$ cat config.mk
export PLATFORM = asap7
export DESIGN_NAME = board_eval_flat
export DESIGN_NICKNAME = d
export VERILOG_FILES = /design/src/rtl/chess_pkg.sv /design/src/rtl/board_eval_if.sv /design/src/rtl/board_eval_piece_value.sv /design/src/rtl/board_eval.sv /design/src/flat_wrapper.sv
export SDC_FILE = /design/constraint.sdc
export NUM_CORES = 1
export LEC_CHECK = 0
export BUFFER_PORTS_ARGS = -buffer_cell BUFx3_ASAP7_75t_R
export CAP_MARGIN = 20
export CELL_PAD_IN_SITES_DETAIL_PLACEMENT = 0
export CELL_PAD_IN_SITES_GLOBAL_PLACEMENT = 1
export CORE_MARGIN = 1
export CORE_UTILIZATION = 51
export CORNER = BC
export DETAILED_ROUTE_END_ITERATION = 8
export PLACE_DENSITY = 0.95
export SLEW_MARGIN = 20
export SYNTH_ARGS = -nofsm -noshare
export SYNTH_HDL_FRONTEND = slang
export SYNTH_SLANG_ARGS = --single-unit
$ cat constraint.sdc
# times in ps, capacitances in fF
create_clock -name clk -period 585 [get_ports clk]
set_input_delay 87.75 -clock clk [delete_from_list [all_inputs] [get_ports clk]]
set_output_delay 87.75 -clock clk [all_outputs]
set_load 3 [all_outputs]
$ cat src/rtl/chess_pkg.sv
// Shared chess constants for the evaluator family: piece codes, material values,
// board geometry and the board_eval state encoding.
package chess_pkg;

    localparam int unsigned BOARD_BYTES = 64;

    localparam logic signed [7:0] EMPTY  = 8'sd0;
    localparam logic signed [7:0] PAWN   = 8'sd1;
    localparam logic signed [7:0] KNIGHT = 8'sd2;
    localparam logic signed [7:0] BISHOP = 8'sd3;
    localparam logic signed [7:0] ROOK   = 8'sd4;
    localparam logic signed [7:0] QUEEN  = 8'sd5;
    localparam logic signed [7:0] KING   = 8'sd6;

    localparam int PAWN_VALUE         = 100;
    localparam int KNIGHT_VALUE       = 320;
    localparam int BISHOP_VALUE       = 330;
    localparam int ROOK_VALUE         = 500;
    localparam int QUEEN_VALUE        = 900;
    localparam int KING_VALUE_DEFAULT = 20000;

    // Result registers hold these until a job has evaluated at least one board
    localparam logic [31:0] EMPTY_INDEX = 32'hFFFF_FFFF;
    localparam logic [31:0] EMPTY_SCORE = 32'h8000_0000;

    localparam logic [3:0] ST_IDLE        = 4'd0;
    localparam logic [3:0] ST_LOAD        = 4'd1;
    localparam logic [3:0] ST_ACK_START   = 4'd2;
    localparam logic [3:0] ST_CHECK_BOARD = 4'd3;
    localparam logic [3:0] ST_RD_SQ       = 4'd4;
    localparam logic [3:0] ST_ACC_SQ      = 4'd5;
    localparam logic [3:0] ST_BOARD_DONE  = 4'd6;
    localparam logic [3:0] ST_WR_SCORE    = 4'd7;
    localparam logic [3:0] ST_FINISH      = 4'd8;

    typedef enum logic [3:0] {
        IDLE        = ST_IDLE,
        LOAD        = ST_LOAD,
        ACK_START   = ST_ACK_START,
        CHECK_BOARD = ST_CHECK_BOARD,
        RD_SQ       = ST_RD_SQ,
        ACC_SQ      = ST_ACC_SQ,
        BOARD_DONE  = ST_BOARD_DONE,
        WR_SCORE    = ST_WR_SCORE,
        FINISH      = ST_FINISH
    } state_t;

endpackage

$ cat src/rtl/board_eval_if.sv
// CPU register port and SDRAM read/write port of board_eval, bundled as one interface.
// Modport slave is the evaluator's view; modport master is the system (CPU + SDRAM) view.
interface board_eval_if;

    logic        slave_waitrequest;
    logic [3:0]  slave_address;
    logic        slave_read;
    logic [31:0] slave_readdata;
    logic        slave_write;
    logic [31:0] slave_writedata;

    logic        master_waitrequest;
    logic [31:0] master_address;
    logic        master_read;
    logic [31:0] master_readdata;
    logic        master_readdatavalid;
    logic        master_write;
    logic [31:0] master_writedata;

    modport slave (
        output slave_waitrequest, slave_readdata,
        input  slave_address, slave_read, slave_write, slave_writedata,
        output master_address, master_read, master_write, master_writedata,
        input  master_waitrequest, master_readdata, master_readdatavalid
    );

    modport master (
        input  slave_waitrequest, slave_readdata,
        output slave_address, slave_read, slave_write, slave_writedata,
        input  master_address, master_read, master_write, master_writedata,
        output master_waitrequest, master_readdata, master_readdatavalid
    );

endinterface

$ cat src/rtl/board_eval_piece_value.sv
// piece_value: signed 8-bit piece code to signed 32-bit material value.
// Sign carries colour (positive = white); magnitudes outside 1..6 are worth nothing.
module piece_value
    import chess_pkg::*;
#(
    parameter int KING_VALUE = KING_VALUE_DEFAULT
) (
    input  logic signed [7:0]  code,
    output logic signed [31:0] value
);

    logic [7:0]         mag;
    logic signed [31:0] base;

    always_comb begin
        // -128 has no positive counterpart; it stays 128 here and falls to the zero case
        mag = code[7] ? (~code + 8'd1) : code;
        case (mag)
            PAWN:    base = PAWN_VALUE;
            KNIGHT:  base = KNIGHT_VALUE;
            BISHOP:  base = BISHOP_VALUE;
            ROOK:    base = ROOK_VALUE;
            QUEEN:   base = QUEEN_VALUE;
            KING:    base = KING_VALUE;
            default: base = '0;
        endcase
        value = code[7] ? -base : base;
    end

endmodule

$ cat src/rtl/board_eval.sv
// board_eval: sums material over an SDRAM array of 64-byte boards and reports the best one.
// Build option SCORE_WRITEBACK_EN adds a per-board score write to SCORE_BASE + board*4.
module board_eval
    import chess_pkg::*;
#(
    parameter int unsigned MAX_BOARDS = 64,
    parameter int          KING_VALUE = KING_VALUE_DEFAULT
) (
    input logic         clk,
    input logic         rst_n,
    board_eval_if.slave bus
);

    state_t             state;
    logic [31:0]        base_addr;
    logic [31:0]        num_boards;
    logic               maximize;
    logic [31:0]        board;
    logic [5:0]         sq;
    logic signed [7:0]  sq_code;
    logic signed [31:0] sq_value;
    logic signed [31:0] acc;
    logic [31:0]        best_idx;
    logic signed [31:0] best_score;
    logic [31:0]        board_limit;
    logic               take;
`ifdef SCORE_WRITEBACK_EN
    logic [31:0]        score_base;
    logic signed [31:0] wr_score;
`endif

    piece_value #(.KING_VALUE(KING_VALUE)) u_piece_value (
        .code  (sq_code),
        .value (sq_value)
    );

    always_comb begin
        board_limit = (num_boards > 32'(MAX_BOARDS)) ? 32'(MAX_BOARDS) : num_boards;
        // Strict compare keeps the lowest index on ties; board 0 always seeds the best
        take = (board == '0) || (maximize ? (acc > best_score) : (acc < best_score));
    end

    assign bus.slave_waitrequest = !(state inside {IDLE, ACK_START, FINISH});

    always_comb begin
        bus.slave_readdata = '0;
        if (bus.slave_read) begin
            case (bus.slave_address)
                4'd0:    bus.slave_readdata = best_idx;
                4'd1:    bus.slave_readdata = best_score;
                default: bus.slave_readdata = '0;
            endcase
        end
    end

    always_comb begin
        bus.master_read      = (state == RD_SQ);
        bus.master_address   = '1;
        bus.master_write     = 1'b0;
        bus.master_writedata = '0;
        if (state == RD_SQ)
            bus.master_address = base_addr + board * BOARD_BYTES + 32'(sq);
`ifdef SCORE_WRITEBACK_EN
        if (state == WR_SCORE) begin
            bus.master_address   = score_base + (board << 2);
            bus.master_write     = 1'b1;
            bus.master_writedata = wr_score;
        end
`endif
    end

    always_ff @(posedge clk) begin
        if (!rst_n) begin
            state      <= IDLE;
            base_addr  <= '0;
            num_boards <= '0;
            maximize   <= 1'b0;
            board      <= '0;
            sq         <= '0;
            sq_code    <= '0;
            acc        <= '0;
            best_idx   <= EMPTY_INDEX;
            best_score <= EMPTY_SCORE;
`ifdef SCORE_WRITEBACK_EN
            score_base <= '0;
            wr_score   <= '0;
`endif
        end else begin
            case (state)
                IDLE: begin
                    if (bus.slave_write) begin
                        if (bus.slave_address == 4'd0) begin
                            state <= ACK_START;
                        end else begin
                            state <= LOAD;
                            case (bus.slave_address)
                                4'd1: base_addr  <= bus.slave_writedata;
                                4'd2: num_boards <= bus.slave_writedata;
                                4'd3: maximize   <= bus.slave_writedata[0];
`ifdef SCORE_WRITEBACK_EN
                                4'd4: score_base <= bus.slave_writedata;
`endif
                                default: ;
                            endcase
                        end
                    end
                end
                LOAD: state <= IDLE;
                ACK_START: begin
                    board      <= '0;
                    sq         <= '0;
                    acc        <= '0;
                    best_idx   <= EMPTY_INDEX;
                    best_score <= EMPTY_SCORE;
                    state      <= CHECK_BOARD;
                end
                CHECK_BOARD: state <= (board == board_limit) ? FINISH : RD_SQ;
                RD_SQ: begin
                    if (bus.master_readdatavalid) begin
                        sq_code <= bus.master_readdata[7:0];
                        state   <= ACC_SQ;
                    end
                end
                ACC_SQ: begin
                    acc   <= acc + sq_value;
                    sq    <= sq + 6'd1;
                    state <= (sq == 6'd63) ? BOARD_DONE : RD_SQ;
                end
                BOARD_DONE: begin
                    if (take) begin
                        best_idx   <= board;
                        best_score <= acc;
                    end
                    acc <= '0;
`ifdef SCORE_WRITEBACK_EN
                    // board advances only after the score write so WR_SCORE can address it
                    wr_score <= acc;
                    state    <= WR_SCORE;
`else
                    board <= board + 32'd1;
                    state <= CHECK_BOARD;
`endif
                end
`ifdef SCORE_WRITEBACK_EN
                WR_SCORE: begin
                    if (!bus.master_waitrequest) begin
                        board <= board + 32'd1;
                        state <= CHECK_BOARD;
                    end
                end
`endif
                FINISH: begin
                    if (bus.slave_read && bus.slave_address == 4'd0)
                        state <= IDLE;
                end
                default: state <= IDLE;
            endcase
        end
    end

endmodule

$ cat src/flat_wrapper.sv
// flat-port wrapper written by rule: the top's interface ports become plain ports
module board_eval_flat import chess_pkg::*;
#(
    parameter int unsigned MAX_BOARDS = 64,
    parameter int          KING_VALUE = KING_VALUE_DEFAULT
)
  (clk, rst_n, bus_slave_waitrequest, bus_slave_readdata, bus_slave_address, bus_slave_read, bus_slave_write, bus_slave_writedata, bus_master_address, bus_master_read, bus_master_write, bus_master_writedata, bus_master_waitrequest, bus_master_readdata, bus_master_readdatavalid);
  board_eval_if bus_i ();
  input logic clk;
  input logic rst_n;
  output wire logic [$bits(bus_i.slave_waitrequest)-1:0] bus_slave_waitrequest;
  output wire logic [$bits(bus_i.slave_readdata)-1:0] bus_slave_readdata;
  input wire logic [$bits(bus_i.slave_address)-1:0] bus_slave_address;
  input wire logic [$bits(bus_i.slave_read)-1:0] bus_slave_read;
  input wire logic [$bits(bus_i.slave_write)-1:0] bus_slave_write;
  input wire logic [$bits(bus_i.slave_writedata)-1:0] bus_slave_writedata;
  output wire logic [$bits(bus_i.master_address)-1:0] bus_master_address;
  output wire logic [$bits(bus_i.master_read)-1:0] bus_master_read;
  output wire logic [$bits(bus_i.master_write)-1:0] bus_master_write;
  output wire logic [$bits(bus_i.master_writedata)-1:0] bus_master_writedata;
  input wire logic [$bits(bus_i.master_waitrequest)-1:0] bus_master_waitrequest;
  input wire logic [$bits(bus_i.master_readdata)-1:0] bus_master_readdata;
  input wire logic [$bits(bus_i.master_readdatavalid)-1:0] bus_master_readdatavalid;
  assign bus_slave_waitrequest = bus_i.slave_waitrequest;
  assign bus_slave_readdata = bus_i.slave_readdata;
  assign bus_i.slave_address = bus_slave_address;
  assign bus_i.slave_read = bus_slave_read;
  assign bus_i.slave_write = bus_slave_write;
  assign bus_i.slave_writedata = bus_slave_writedata;
  assign bus_master_address = bus_i.master_address;
  assign bus_master_read = bus_i.master_read;
  assign bus_master_write = bus_i.master_write;
  assign bus_master_writedata = bus_i.master_writedata;
  assign bus_i.master_waitrequest = bus_master_waitrequest;
  assign bus_i.master_readdata = bus_master_readdata;
  assign bus_i.master_readdatavalid = bus_master_readdatavalid;
  board_eval #(.MAX_BOARDS(MAX_BOARDS), .KING_VALUE(KING_VALUE)) u_core (.clk(clk), .rst_n(rst_n), .bus(bus_i));
endmodule
==> qor.yml <==
status: "completed"
tightest_slew_ps: 225.5
syn_inst: 1685
final_cells: 1853
p_leak_uw: 0.1591
fillCellCount: 2014
yosysTopAreaCell: "DFFHQNx1"
crit_family: "compound AO/OA/AOI/OAI gates"
hold_viol_final: 0
fin_nets: 1762
grt_pass1_vias: 14160
boundaryPins: 173
slowest_stage: "DFFHQNx1"
crit_type: "reg -> out"
synthTopCellsByCount: "209 x DFFHQNx1, 178 x BUFx2, 154 x NAND2x1, 109 x OA211x2, 101 x INVx1"
drive_above_1_share_pct: 36.23
ys_seq_area_share_pct: 28.72
cts_setup_buffers: 0
clock_skew_ps: 6.489
crit_top_cell: "OA21x2"
fmax_mhz: 1880
grt_usage_pct: 10.58
p_total_uw: 1169
setup_tns_ps: 0
drv_cap: 0
clk_pin_slew_worst_paths_ps: 12
root_buffer: "BUFx4"
n_antenna_cell: 0
syn_area_um2: 212.2
m2_usage_pct: 24.05
drcViolationCount: 0
drt_iter0_markers: 464
cpPeakStageDelay_ps: 49
cts_resized: 0
endpoint_kind: "output pin"
syn2layout_area_growth_pct: 5.119
clock_latency_ps: 75
rows: 75
post_synth.cell_area_avg_um2: 0.1259
path_cells: "OR2x2 -> FAx1 -> INVx1 -> FAx1 -> INVx1 -> MAJx2 -> MAJx2 -> OA21x2 -> OA21x2 -> OA21x2 -> OA31x2 -> OA21x2 -> OR3x1 -> AO21x1 -> AO21x1 -> BUFx3"
grt.busiest_layer: "M2"
ys_ff_latch: 209
grt_pass1_wl_um: 7125
htreeDepth: 1
startpoint_type: "register"
ys_async_sr_fraction_pct: 0
ant_nets: 0
dp.final_hpwl_um: 3421
r2r_start: "u_core.sq_code[7]$_SDFFE_PN0P_"
cts_tree: "done"
ctsHoldBuffers: 0
max_slew_margin_pct: 29.54
synth_top_area_share_pct: 28.72
placed_cells: 1807
setup_violations: 0
min_path_type: "in -> reg"
synth.distinct_cells: 40
io_buffers: 114
drt-wirelength-per-cell_um: 2.481
cp.arrival_ps: 444
cp_data_required_time_ps: 497
clock_sinks: 209
rsz0062_at_grt: "no"
dr.pass1.iters: 4
wl_um: 4597
ir_drop_mv: 2.960
clockBufferDepth: 3
fin_util_pct: 54.10
yosys-top-cells-area: "DFFHQNx1 29%, NAND2x1 6.3%, BUFx2 6.1%, OA211x2 6.0%, XNOR2x2 5.4%"
cp_max_fo: 6
post-synth-top-count-cell: "DFFHQNx1"
fp.dieW_um: 22.40
gp_congestion: 0.5906
slew_viol_final: 0
vias_per_cell: 8.540
min_period_over_period_pct: 90.95
grt.overflow.total: 0
power.density_nw_per_um2: 5240
core-area_um2: 412.3
path_buf_inv: 3
dieArea_um2: 501.6
grt_max_degree: 84
startpoint: "u_core.sq[0]$_SDFFE_PN0P_"
cts_buffers: 26
synth-main-ff-cell: "DFFHQNx1"
whs_ps: 31.88
min_from: "bus_master_readdata[5]"
yosysWarnings: 1
grt_use_m4_pct: 2.320
finalCriticalPeriod_ps: 532.0
initial_utilization_pct: 51.47
use_m3_pct: 22.34
fp.dieH_um: 22.40
vias: 15820
## final cells by class
type	count	area [µm²]	share of cell area, %
Multi-Input combinational cell	1195	133.7	59.95
Sequential cell	209	60.94	27.32
Timing Repair Buffer	119	10.41	4.667
Clock buffer	44	7.596	3.406
Inverter	101	4.418	1.981
Tap cell	150	4.374	1.961
Tie cell	33	1.443	0.6471
Clock inverter	2	0.1458	0.06537
## kinds of logic (layout without fill, tap and decap cells)
| logic type | count (synthesis) | in the layout | synth area share, % |
|---|---|---|---|
| AND/OR/NAND/NOR | 582 | 582 | 25.62 |
| AO/OA/AOI/OAI | 478 | 478 | 27.51 |
| buffers and inverters | 280 | 266 | 8.253 |
| flip-flops | 209 | 209 | 28.72 |
| XOR/XNOR | 103 | 103 | 7.785 |
| adder cells (fa/ha/maj) | 32 | 32 | 2.082 |
| other | 1 | 33 | 0.02061 |
## layer usage
metal | vias to the layer above | part of all wire (%) | routed length (µm)
M1 | 6034 | - | -
M2 | 8667 | 37 | 1687
M3 | 958 | 51 | 2329
M4 | 165 | 9.1 | 419
M5 | 0 | 3.5 | 162
M6 | 0 | 0 | 0
M7 | - | 0 | 0
## path summary, 6_finish.rpt
| check | cells after the start | slack, ps | to |
|---|---|---|---|
| max | 16 | 53 | bus_master_address[29] |
| min | 2 | 32 | u_core.sq_code[5]$_SDFFE_PN0P_ |
| max reg2reg | 14 | 140 | u_core.acc[19]$_SDFFE_PN0P_ |
| min reg2reg | 1 | 39 | u_core.best_idx[31]$_SDFFE_PN1P_ |
## where the power goes
group / switching (µW) / internal (µW) / total [µW]
clock: 206 / 339 / 545
combinational: 42.4 / 31.6 / 74.1
sequential: 5.28 / 545 / 550
## placed cells by master (no fill, tap or decap), types with 24 or more instances in the layout
cell type,Yosys,routed
MAJx2,29,29
AND2x2,63,63
OAI22x1,52,52
XOR2x2,31,31
OR3x1,60,60
AND3x1,72,72
AO21x1,78,78
INVx1,101,101
OR2x2,52,52
AOI22x1,45,45
DFFHQNx1,209,209
NOR2x1,39,39
OA21x2,69,69
BUFx3,0,119
OR4x1,36,36
OR5x1,26,24
TIELOx1,1,33
XNOR2x2,72,72
OA211x2,109,109
NAND2x1,154,154
AND4x1,49,49
## flip-flops by register name, summed over array words and instances, names as in the netlist
name,count
u_core.num_boards,32
u_core.sq_code,8
u_core.best_idx,32
u_core.board,32
u_core.best_score,31
u_core.maximize,1
u_core.state,4
u_core.sq,6
u_core.acc,31
u_core.base_addr,32
## worst register-to-register path: stages (launching register included)
cell      delay [ps]
DFFHQNx1          77
OR5x1             63
OA22x2            48
NOR3x1            25
AND2x2            21
FAx1              17
INVx1             14
MAJx2             20
AO21x1            20
AO221x1           29
AOI22x1           20
OA21x2            24
XNOR2x2           22
OA211x2           20
OA21x2            17
## stage by stage
| step | setup WS, ps | area [µm²] |
|---|---|---|
| CTS | 50.56 | 223.0 |
| floorplan | 161.0 | 213.6 |
| global placement | 136.0 | 215.3 |
| finish | 52.96 | 223.0 |
| global route | 37.72 | 223.0 |
| detailed placement | 131.6 | 215.3 |
Note: power is estimated with default switching activity, not from simulation.
